[src/rtl/spi_3wire_pkg.sv]
// Shared types and constants for the parametrised oversampled 3-wire SPI slave.
package spi_3wire_pkg;

    typedef enum logic [2:0] {
        ST_IDLE  = 3'd0,
        ST_CMD   = 3'd1,
        ST_TURN  = 3'd2,
        ST_RDATA = 3'd3,
        ST_WDATA = 3'd4
    } spi_state_t;

    localparam int SYNC_STAGES = 2;

    // The R/nW flag sits directly above the address field of the command word.
    function automatic int rw_bit_pos(input int addr_width);
        return addr_width;
    endfunction

    function automatic int max3(input int a, input int b, input int c);
        int m;
        m = (a > b) ? a : b;
        return (m > c) ? m : c;
    endfunction

endpackage

[src/rtl/spi_3wire_slave_param_sync.sv]
// Two-flop synchronizer followed by a registered rise/fall pulse generator.
module spi_sync_edge
    import spi_3wire_pkg::*;
(
    input  logic i_clk,
    input  logic i_reset,
    input  logic i_pin,
    output logic o_level,
    output logic o_rise,
    output logic o_fall
);

    logic [SYNC_STAGES-1:0] r_sync;
    logic                   r_prev;
    logic                   r_rise;
    logic                   r_fall;

    // Level is taken from the edge stage so it lines up with the pulses.
    always_ff @(posedge i_clk) begin
        if (i_reset) begin
            r_sync <= '0;
            r_prev <= 1'b0;
            r_rise <= 1'b0;
            r_fall <= 1'b0;
        end else begin
            r_sync <= {r_sync[SYNC_STAGES-2:0], i_pin};
            r_prev <= r_sync[SYNC_STAGES-1];
            r_rise <= r_sync[SYNC_STAGES-1] & ~r_prev;
            r_fall <= ~r_sync[SYNC_STAGES-1] & r_prev;
        end
    end

    assign o_level = r_prev;
    assign o_rise  = r_rise;
    assign o_fall  = r_fall;

endmodule

[src/rtl/spi_3wire_slave_param.sv]
// Oversampled 3-wire SPI slave with parametrised widths, burst access and
// framing-error reporting, driving a single-cycle register bus.
module spi_3wire_slave_param
    import spi_3wire_pkg::*;
#(
    parameter int ADDR_WIDTH = 7,
    parameter int DATA_WIDTH = 8,
    parameter int NUM_REGS   = 128,
    parameter int TURN_BITS  = 8
) (
    input  logic                  ext_clk,
    input  logic                  reset,
    input  logic                  sclk,
    input  logic                  ss_n,
    input  logic                  sdata_in,
    output logic                  sdata_out,
    output logic                  sdata_oe,
    output logic [ADDR_WIDTH-1:0] reg_addr,
    output logic [DATA_WIDTH-1:0] reg_wdata,
    output logic                  reg_wr,
    output logic                  reg_rd,
    input  logic [DATA_WIDTH-1:0] reg_rdata,
    output logic                  busy,
    output logic                  frame_err
);

    localparam int CMD_W   = 1 + ADDR_WIDTH;
    localparam int RW_POS  = rw_bit_pos(ADDR_WIDTH);
    localparam int SHIFT_W = (CMD_W > DATA_WIDTH) ? CMD_W : DATA_WIDTH;
    localparam int CNT_W   = $clog2(max3(CMD_W, DATA_WIDTH, TURN_BITS) + 1);

    localparam logic [CNT_W-1:0]      CMD_LAST  = CNT_W'(CMD_W - 1);
    localparam logic [CNT_W-1:0]      DATA_LAST = CNT_W'(DATA_WIDTH - 1);
    localparam logic [CNT_W-1:0]      TURN_LAST = CNT_W'(TURN_BITS - 1);
    localparam logic [CNT_W-1:0]      CNT_ONE   = CNT_W'(1);
    localparam logic [ADDR_WIDTH-1:0] ADDR_LAST = ADDR_WIDTH'(NUM_REGS - 1);
    localparam logic [ADDR_WIDTH-1:0] ADDR_ONE  = ADDR_WIDTH'(1);

    logic w_sclk_level_unused;
    logic w_sclk_rise;
    logic w_sclk_fall;
    logic w_ss_level;
    logic w_ss_rise;
    logic w_ss_fall;
    logic w_sd;
    logic w_sd_rise_unused;
    logic w_sd_fall_unused;
    logic [SHIFT_W-1:0] w_shift_in;

    spi_state_t          r_state;
    logic [CNT_W-1:0]    r_bit_cnt;
    logic [SHIFT_W-1:0]  r_shift;
    logic [ADDR_WIDTH-1:0] r_addr;
    logic [DATA_WIDTH-1:0] r_wdata;
    logic                r_wr;
    logic                r_rd;
    logic                r_load;
    logic                r_oe;
    logic                r_out;
    logic                r_busy;
    logic                r_ferr;
    logic                r_armed;
    logic                r_turn_done;

    spi_sync_edge u_sync_sclk (
        .i_clk   (ext_clk),
        .i_reset (reset),
        .i_pin   (sclk),
        .o_level (w_sclk_level_unused),
        .o_rise  (w_sclk_rise),
        .o_fall  (w_sclk_fall)
    );

    spi_sync_edge u_sync_ss (
        .i_clk   (ext_clk),
        .i_reset (reset),
        .i_pin   (ss_n),
        .o_level (w_ss_level),
        .o_rise  (w_ss_rise),
        .o_fall  (w_ss_fall)
    );

    spi_sync_edge u_sync_sd (
        .i_clk   (ext_clk),
        .i_reset (reset),
        .i_pin   (sdata_in),
        .o_level (w_sd),
        .o_rise  (w_sd_rise_unused),
        .o_fall  (w_sd_fall_unused)
    );

    assign w_shift_in = {r_shift[SHIFT_W-2:0], w_sd};

    function automatic logic [ADDR_WIDTH-1:0] next_addr(input logic [ADDR_WIDTH-1:0] a);
        if (a == ADDR_LAST) begin
            return '0;
        end else begin
            return a + ADDR_ONE;
        end
    endfunction

    // Frame FSM, shift register and register-bus strobes.
    always_ff @(posedge ext_clk) begin
        if (reset) begin
            r_state     <= ST_IDLE;
            r_bit_cnt   <= '0;
            r_shift     <= '0;
            r_addr      <= '0;
            r_wdata     <= '0;
            r_wr        <= 1'b0;
            r_rd        <= 1'b0;
            r_load      <= 1'b0;
            r_oe        <= 1'b0;
            r_out       <= 1'b0;
            r_busy      <= 1'b0;
            r_ferr      <= 1'b0;
            r_armed     <= 1'b0;
            r_turn_done <= 1'b0;
        end else begin
            r_wr   <= 1'b0;
            r_rd   <= 1'b0;
            r_ferr <= 1'b0;
            r_load <= r_rd;
            if (w_ss_level) begin
                r_armed <= 1'b1;
            end
            // Read data is valid the cycle after the strobe.
            if (r_load) begin
                r_shift <= SHIFT_W'(reg_rdata);
            end
            // Write address steps only after the strobe cycle has used it.
            if (r_wr) begin
                r_addr <= next_addr(r_addr);
            end
            if (w_ss_rise) begin
                r_state     <= ST_IDLE;
                r_bit_cnt   <= '0;
                r_oe        <= 1'b0;
                r_out       <= 1'b0;
                r_busy      <= 1'b0;
                r_turn_done <= 1'b0;
                if ((r_state == ST_CMD || r_state == ST_WDATA) && r_bit_cnt != '0) begin
                    r_ferr <= 1'b1;
                end
            end else begin
                case (r_state)
                    ST_IDLE: begin
                        if (w_ss_fall && r_armed) begin
                            r_state   <= ST_CMD;
                            r_bit_cnt <= '0;
                            r_shift   <= '0;
                            r_busy    <= 1'b1;
                        end
                    end
                    ST_CMD: begin
                        if (w_sclk_rise) begin
                            r_shift <= w_shift_in;
                            if (r_bit_cnt == CMD_LAST) begin
                                r_bit_cnt <= '0;
                                r_addr    <= w_shift_in[ADDR_WIDTH-1:0];
                                if (w_shift_in[RW_POS]) begin
                                    r_rd        <= 1'b1;
                                    r_turn_done <= 1'b0;
                                    r_state     <= ST_TURN;
                                end else begin
                                    r_state <= ST_WDATA;
                                end
                            end else begin
                                r_bit_cnt <= r_bit_cnt + CNT_ONE;
                            end
                        end
                    end
                    ST_TURN: begin
                        if (w_sclk_rise && !r_turn_done) begin
                            if (r_bit_cnt == TURN_LAST) begin
                                r_bit_cnt   <= '0;
                                r_turn_done <= 1'b1;
                            end else begin
                                r_bit_cnt <= r_bit_cnt + CNT_ONE;
                            end
                        end
                        if (w_sclk_fall && r_turn_done) begin
                            r_oe        <= 1'b1;
                            r_out       <= r_shift[DATA_WIDTH-1];
                            r_bit_cnt   <= '0;
                            r_turn_done <= 1'b0;
                            r_state     <= ST_RDATA;
                        end
                    end
                    ST_RDATA: begin
                        if (w_sclk_rise) begin
                            if (r_bit_cnt == DATA_LAST) begin
                                r_bit_cnt <= '0;
                                r_addr    <= next_addr(r_addr);
                                r_rd      <= 1'b1;
                            end else begin
                                r_bit_cnt <= r_bit_cnt + CNT_ONE;
                                r_shift   <= {r_shift[SHIFT_W-2:0], 1'b0};
                            end
                        end else if (w_sclk_fall) begin
                            r_out <= r_shift[DATA_WIDTH-1];
                        end
                    end
                    ST_WDATA: begin
                        if (w_sclk_rise) begin
                            r_shift <= w_shift_in;
                            if (r_bit_cnt == DATA_LAST) begin
                                r_bit_cnt <= '0;
                                r_wdata   <= w_shift_in[DATA_WIDTH-1:0];
                                r_wr      <= 1'b1;
                            end else begin
                                r_bit_cnt <= r_bit_cnt + CNT_ONE;
                            end
                        end
                    end
                    default: begin
                        r_state <= ST_IDLE;
                        r_busy  <= 1'b0;
                        r_oe    <= 1'b0;
                    end
                endcase
            end
        end
    end

    assign sdata_out = r_out;
    assign sdata_oe  = r_oe;
    assign reg_addr  = r_addr;
    assign reg_wdata = r_wdata;
    assign reg_wr    = r_wr;
    assign reg_rd    = r_rd;
    assign busy      = r_busy;
    assign frame_err = r_ferr;

endmodule

[config.mk]
export PLATFORM = asap7
export DESIGN_NAME = spi_3wire_slave_param
export DESIGN_NICKNAME = d
export VERILOG_FILES = /design/src/rtl/spi_3wire_pkg.sv /design/src/rtl/spi_3wire_slave_param_sync.sv /design/src/rtl/spi_3wire_slave_param.sv
export SDC_FILE = /design/constraint.sdc
export NUM_CORES = 1
export LEC_CHECK = 0
export BUFFER_PORTS_ARGS = -buffer_cell BUFx2_ASAP7_75t_R
export CAP_MARGIN = 0
export CORE_AREA = 2 2 11.2 11.4
export CORNER = BC
export CTS_CLUSTER_SIZE = 10
export DETAILED_ROUTE_END_ITERATION = 12
export DIE_AREA = 0 0 13.2 13.4
export GPL_TIMING_DRIVEN = 0
export HOLD_SLACK_MARGIN = 12.0
export PLACE_DENSITY_LB_ADDON = 0.25
export SYNTH_ARGS = -nofsm -noshare
export SYNTH_HDL_FRONTEND = slang
export SYNTH_SLANG_ARGS = --single-unit
[constraint.sdc]
# times in ps, capacitances in fF
create_clock -name ext_clk -period 166 [get_ports ext_clk]
set_input_delay 33.2 -clock ext_clk [delete_from_list [all_inputs] [get_ports ext_clk]]
set_output_delay 33.2 -clock ext_clk [all_outputs]
set_load 10 [all_outputs]
==> results.py, run 1 <==
metrics = {
    "clock_tree": {
        "numCtsBuffers": 5,
        "cts_max_level": 2,
        "cts_root_buffer": "BUFx2",
        "clock_sinks": 52,
        "cts_tree": "built",
        "clkTransAtPathRegs_ps": 38,
        "cts_buffer_depth": 2,
        "clk-insertion-delay-late_ps": 46,
    },
    "detailed_routing": {
        "num_vias": 2906,
        "dr.pass1.iters": 2,
        "routedWlPerCell_um": 1.80,
        "drc": 0,
        "via_per_inst": 6.44,
        "drt_iter0_markers": 86,
        "final_antenna_net_count": 0,
        "drt-total-wl_um": 813,
    },
    "sta": {
        "min_period_ps": 190,
        "worstMarginPinSlew_ps": 51.6,
        "fin_skew_ps": 4.88,
        "hold-worst-slack_ps": 12.9,
        "fmax_mhz": 5280,
        "tns_ps": -514,
        "slew_violations": 0,
        "period_share": 1.14,
        "relSlewSlack": 0.839,
        "setup-violations-final": 35,
        "rsz0062_at_grt": "yes",
        "setup_ws_ps": -23.6,
        "final_hold_viol_count": 0,
    },
    "logic_synthesis": {
        "yosysMostFrequentCell": "DFFHQNx1",
        "synth_nets": 311,
        "synth_top_area_frac": 0.397,
        "synth_area_leaders": "DFFHQNx1 (40%), NAND2x1 (6.4%), OA21x2 (4.8%)",
        "ys_seq_area_frac": 0.397,
        "avgSynthCellArea_um2": 0.128,
        "syn_inst": 298,
        "synth_cell_types": 30,
        "synth_area_leader_cell": "DFFHQNx1",
        "synthFlopType": "DFFHQNx1",
        "ys_ff_latch": 52,
        "synthTopCellsByCount": "DFFHQNx1 (52), INVx1 (38), NAND2x1 (28)",
        "yosysWarnings": 1,
        "synth_area_um2": 38.2,
        "synth-async-reset-ratio": 0,
    },
    "worst_setup_path": {
        "critPathLaunch": "r_state[0]",
        "worstPathArrival_ps": 223,
        "required_ps": 199,
        "r2r-start": "r_state[0]",
        "crit_path_start_kind": "register",
        "r2r_setup_slack_ps": -24,
        "critical_path.max_fanout": 8,
        "path_class": "register to register",
        "cp-end-kind": "register",
    },
    "hold_path": {
        "min_path_type": "input port to register",
        "hp-start": "reg_rdata[2]",
    },
    "die": {
        "die-area_um2": 177,
        "rows": 34,
        "die_height_um": 13.4,
        "top_level_ports": 34,
        "core_area_um2": 83.8,
        "start_util": 0.455,
        "die_w_um": 13.2,
    },
    "finish": {
        "fill_cells": 440,
        "num-nets-final": 395,
        "final_core_util": 0.595,
        "drive_gt1_frac": 0.493,
        "area_growth_syn_to_layout_pct": 30.6,
        "fin_cells": 451,
        "antennaDiodeCount": 0,
    },
    "placement": {
        "dpl.cell_count": 398,
        "finalWeightedCongestion": 0.566,
        "place_hpwl_um": 561,
        "place_ws_ps": -27.3,
        "io_buffers": 32,
    },
    "grt": {
        "grt_pass1_wl_um": 1280,
        "gr-total-overflow": 0,
        "grt_max_degree": 18,
        "grt_pass1_vias": 2672,
        "grt_usage": 0.0544,
    },
    "power": {
        "peakVddDrop_mv": 5.83,
        "p_leak_nw": 38.9,
        "p_per_area_mw_per_mm2": 17200,
    },
    "status": {
        "violations": "setup timing",
        "status": "complete, but fails checks",
    },
    "run": {
        "cap_violations": 0,
    },
}
## metal layers
metal  routed length [µm]  up-vias  GRT usage
M1                      -     1183          -
M2                    338     1553      0.124
M3                    391      146      0.110
M4                     65       24     0.0143
M5                     18        0     0.0142
M6                      0        0          0
M7                      0        -          0
## repair_timing
action / 4_1_cts / 5_1_grt
endpoints found under the setup margin: 41 / 42
pin swaps: 12 / 11
hold buffers: 15 / 0
setup buffers: 22 / 6
gates resized for setup: 34 / 20
endpoints found under the hold margin: 11 / 0
gates cloned: 2 / 0
## per-stage QoR
| stage | cell area, µm² | power (mW) |
|---|---|---|
| after floorplan | 38.7 | 0.515 |
| after global placement | 43.0 | 0.525 |
| after detailed placement | 43.0 | 0.525 |
| after CTS | 48.7 | 0.856 |
| after global routing | 49.8 | 0.872 |
| final | 49.8 | 0.855 |
## critical path: stages, from the launching register on
cell      delay (ps)
DFFHQNx2          60
BUFx6f            20
OR5x1             31
AO22x1            19
AO21x1            17
BUFx6f            16
OAI22x1           12
## state kept, by name, indices dropped and copies added (netlist names)
register and cells:
u_sync_sd.r_sync 2, u_sync_ss.o_level 1, reg_rd 1, r_load 1
r_shift 8, u_sync_sclk.r_sync 2, reg_addr 7, u_sync_sclk.o_fall 1
reg_wdata 8, r_bit_cnt 4, u_sync_sd.o_level 1, frame_err 1
u_sync_ss.o_rise 1, u_sync_ss.r_sync 2, r_armed 1, r_turn_done 1
u_sync_sclk.o_level 1, u_sync_sclk.o_rise 1, busy 1, u_sync_ss.o_fall 1
sdata_oe 1, reg_wr 1, sdata_out 1, r_state 3
## cells in the final DEF (no fill, tap or decap), drive strengths merged, types with 3 or more instances in the layout
cell type  count
AO21          17
AND3          10
NAND2         28
OR2            7
OR5            3
AND4           9
OAI22          8
AND2          15
OR3            9
OR4            5
OA211         12
XNOR2          9
OAI21          6
OA22           3
OA21          18
AO32           5
BUF          101
INV           38
AOI21          3
NOR2          17
DFFHQN        52
## final timing paths
check / to / cells past startpoint
setup / recovery: r_shift[2] / 6
hold / removal: r_shift[2] / 4
setup reg to reg: r_shift[2] / 6
hold reg to reg: u_sync_sclk.r_sync[1] / 1
## report_power, final
group	total [mW]	internal [mW]	switching (mW)	leakage [nW]
clock network	0.340	0.170	0.170	0.996
logic	0.0373	0.0179	0.0193	29.0
registers	0.478	0.474	0.00358	8.92
total	0.855	0.662	0.193	38.9
## cells by family after synthesis
group           synth area share
xor+xnor                  0.0382
flops                      0.397
simple gates               0.252
compound gates             0.231
buf+inv                   0.0810
## layout make-up
type	count	area [µm²]	area share
multi-input combinational	191	20.2	0.405
sequential	52	15.3	0.307
timing repair buffer	77	7.17	0.144
buffer	17	1.98	0.0398
tap	68	1.98	0.0398
inverter	38	1.87	0.0375
clock buffer	7	1.04	0.0208
clock inverter	1	0.321	0.00644
(Power assumes the default switching activity.)
==> inputs of run 2 (changes only) <==
- ABC_AREA: not set -> 1
- CORE_AREA: 2 2 11.2 11.4 -> 2 2 11.8 12
- DIE_AREA: 0 0 13.2 13.4 -> 0 0 13.8 14
- clock period: 166 -> 192 ps (I/O delays scaled with it)
==> results.py, run 2 <==
metrics = {
    "status": {
        "status": "finished clean",
    },
    "clock_tree": {
        "cts_buffer_depth": 2,
        "cts_tree": "built",
        "cts_root_buffer": "BUFx2",
        "numCtsBuffers": 5,
        "cts_max_level": 2,
        "clock_sinks": 52,
        "clk-insertion-delay-late_ps": 43,
        "clkTransAtPathRegs_ps": 35,
    },
    "detailed_routing": {
        "dr.pass1.iters": 4,
        "drc": 0,
        "m3WireLength_um": 431,
        "routedWlPerCell_um": 1.76,
        "drt_iter0_markers": 78,
        "drt-total-wl_um": 869,
        "wirelength_m2_um": 363,
        "num_vias": 3079,
        "final_antenna_net_count": 0,
        "wl_m4_um": 58,
        "via_per_inst": 6.25,
        "top_layer_used": "M5",
    },
    "sta": {
        "fmax_mhz": 5220,
        "period_share": 0.998,
        "relSlewSlack": 0.766,
        "fin_skew_ps": 4.39,
        "worstMarginPinSlew_ps": 74.8,
        "hold-worst-slack_ps": 14.9,
        "rsz0062_at_grt": "yes",
        "min_period_ps": 192,
        "final_hold_viol_count": 0,
        "slew_violations": 0,
        "tns_ps": 0,
        "setup-violations-final": 0,
    },
    "logic_synthesis": {
        "avgSynthCellArea_um2": 0.126,
        "ys_ff_latch": 52,
        "yosysWarnings": 1,
        "synthFlopType": "DFFHQNx1",
        "synth_nets": 360,
        "synth_cell_types": 30,
        "synth_top_area_frac": 0.347,
        "syn_inst": 347,
        "synthTopCellsByCount": "DFFHQNx1 (52), INVx1 (49), AOI21x1 (42)",
        "synth_area_um2": 43.6,
        "synth-async-reset-ratio": 0,
        "ys_seq_area_frac": 0.347,
        "yosysMostFrequentCell": "DFFHQNx1",
        "synth_area_leader_cell": "DFFHQNx1",
        "synth_area_leaders": "DFFHQNx1 (35%), AOI21x1 (11%), OAI21x1 (6.7%)",
    },
    "die": {
        "rows": 36,
        "top_level_ports": 34,
        "die-area_um2": 193,
        "die_w_um": 13.8,
        "die_height_um": 14,
        "core_area_um2": 94.5,
        "start_util": 0.462,
    },
    "grt": {
        "gr-total-overflow": 0,
        "grt_pass1_vias": 2826,
        "grt_max_degree": 16,
        "grt_usage": 0.0546,
        "grt_pass1_wl_um": 1390,
    },
    "finish": {
        "drive_gt1_frac": 0.354,
        "fin_cells": 493,
        "final_common_cell": "DFFHQNx1",
        "layout_common_cells": "DFFHQNx1 (48), BUFx2 (47), INVx1 (45)",
        "antennaDiodeCount": 0,
        "area_growth_syn_to_layout_pct": 20.0,
        "num-nets-final": 433,
    },
    "run": {
        "cap_violations": 0,
    },
    "worst_setup_path": {
        "worstPathArrival_ps": 224,
        "crit_path_start_kind": "register",
        "required_ps": 224,
        "cp-end-kind": "register",
        "path_class": "register to register",
        "critical_path.max_fanout": 5,
    },
    "power": {
        "p_per_area_mw_per_mm2": 19300,
        "p_leak_nw": 36.3,
        "peakVddDrop_mv": 5.61,
    },
    "placement": {
        "dpl.cell_count": 451,
        "io_buffers": 32,
        "place_hpwl_um": 650,
        "finalWeightedCongestion": 0.556,
    },
    "hold_path": {
        "min_path_type": "input port to register",
    },
}
run 2: final cells by class:
type	count	area (µm²)
fillers	506	42.1
multi-input cells	227	25.0
flip-flops and latches	52	15.2
repair buffers	66	5.41
inverters	56	2.81
well taps	72	2.10
plain buffers	12	1.11
clock buffers	7	0.671
clock inverters	1	0.0729
run 2: kinds of logic after synthesis:
kind of cell | share of synthesized area
DFF | 0.347
and+or+nand+nor | 0.272
buffers and inverters | 0.0869
AOI/OAI and AO/OA | 0.268
xor gates and xnor gates | 0.0257
run 2: through the flow:
step	power, mW	worst slack, ps	cell area [µm²]	utilization
global placement	0.715	-15.6	48.1	0.509
floorplan	0.687	2.91	43.6	-
global route	1.04	-4.23	52.4	0.554
CTS	0.966	-0.246	50.5	0.535
finish	1.01	0.328	52.4	0.554
detailed placement	0.716	-16.6	48.1	0.509
run 2: power by group:
part	leakage, nW	switching [mW]	total [mW]	internal, mW
clock network	0.538	0.135	0.216	0.0811
registers	8.73	0.0143	0.433	0.418
logic	27.0	0.214	0.362	0.148
run 2: critical path: stages, from the launching register on:
cell and delay (ps):
DFFHQNx2 63, NAND2x2 23, NOR2x2 15, OA21x2 21, OAI21x1 21, BUFx3 19
OAI21x1 7, AOI21x1 9
run 2: path summary, 6_finish.rpt:
check | start | to | slack (ps) | depth (start not counted)
hold / removal | sdata_in | u_sync_sd.r_sync[0] | 15 | 3
setup reg to reg | r_state[0] | r_bit_cnt[3] | 0.3 | 7
setup / recovery | r_state[0] | r_bit_cnt[3] | 0.3 | 7
hold reg to reg | u_sync_sclk.r_sync[0] | u_sync_sclk.r_sync[1] | 35 | 1
run 2: per-layer routing:
metal  GRT usage  vias up
M1             -     1265
M2         0.128     1660
M3         0.107      131
M4        0.0173       23
M5        0.0123        0
M6             0        0
M7             0        -
run 2: timing repair:
action / 4_1_cts / 5_1_grt
hold buffers: 3 / 1
pin swaps: 3 / 19
setup buffers: 13 / 17
gates resized for setup: 10 / 8
setup endpoints to repair: 23 / 29
hold endpoints to repair: 3 / 1
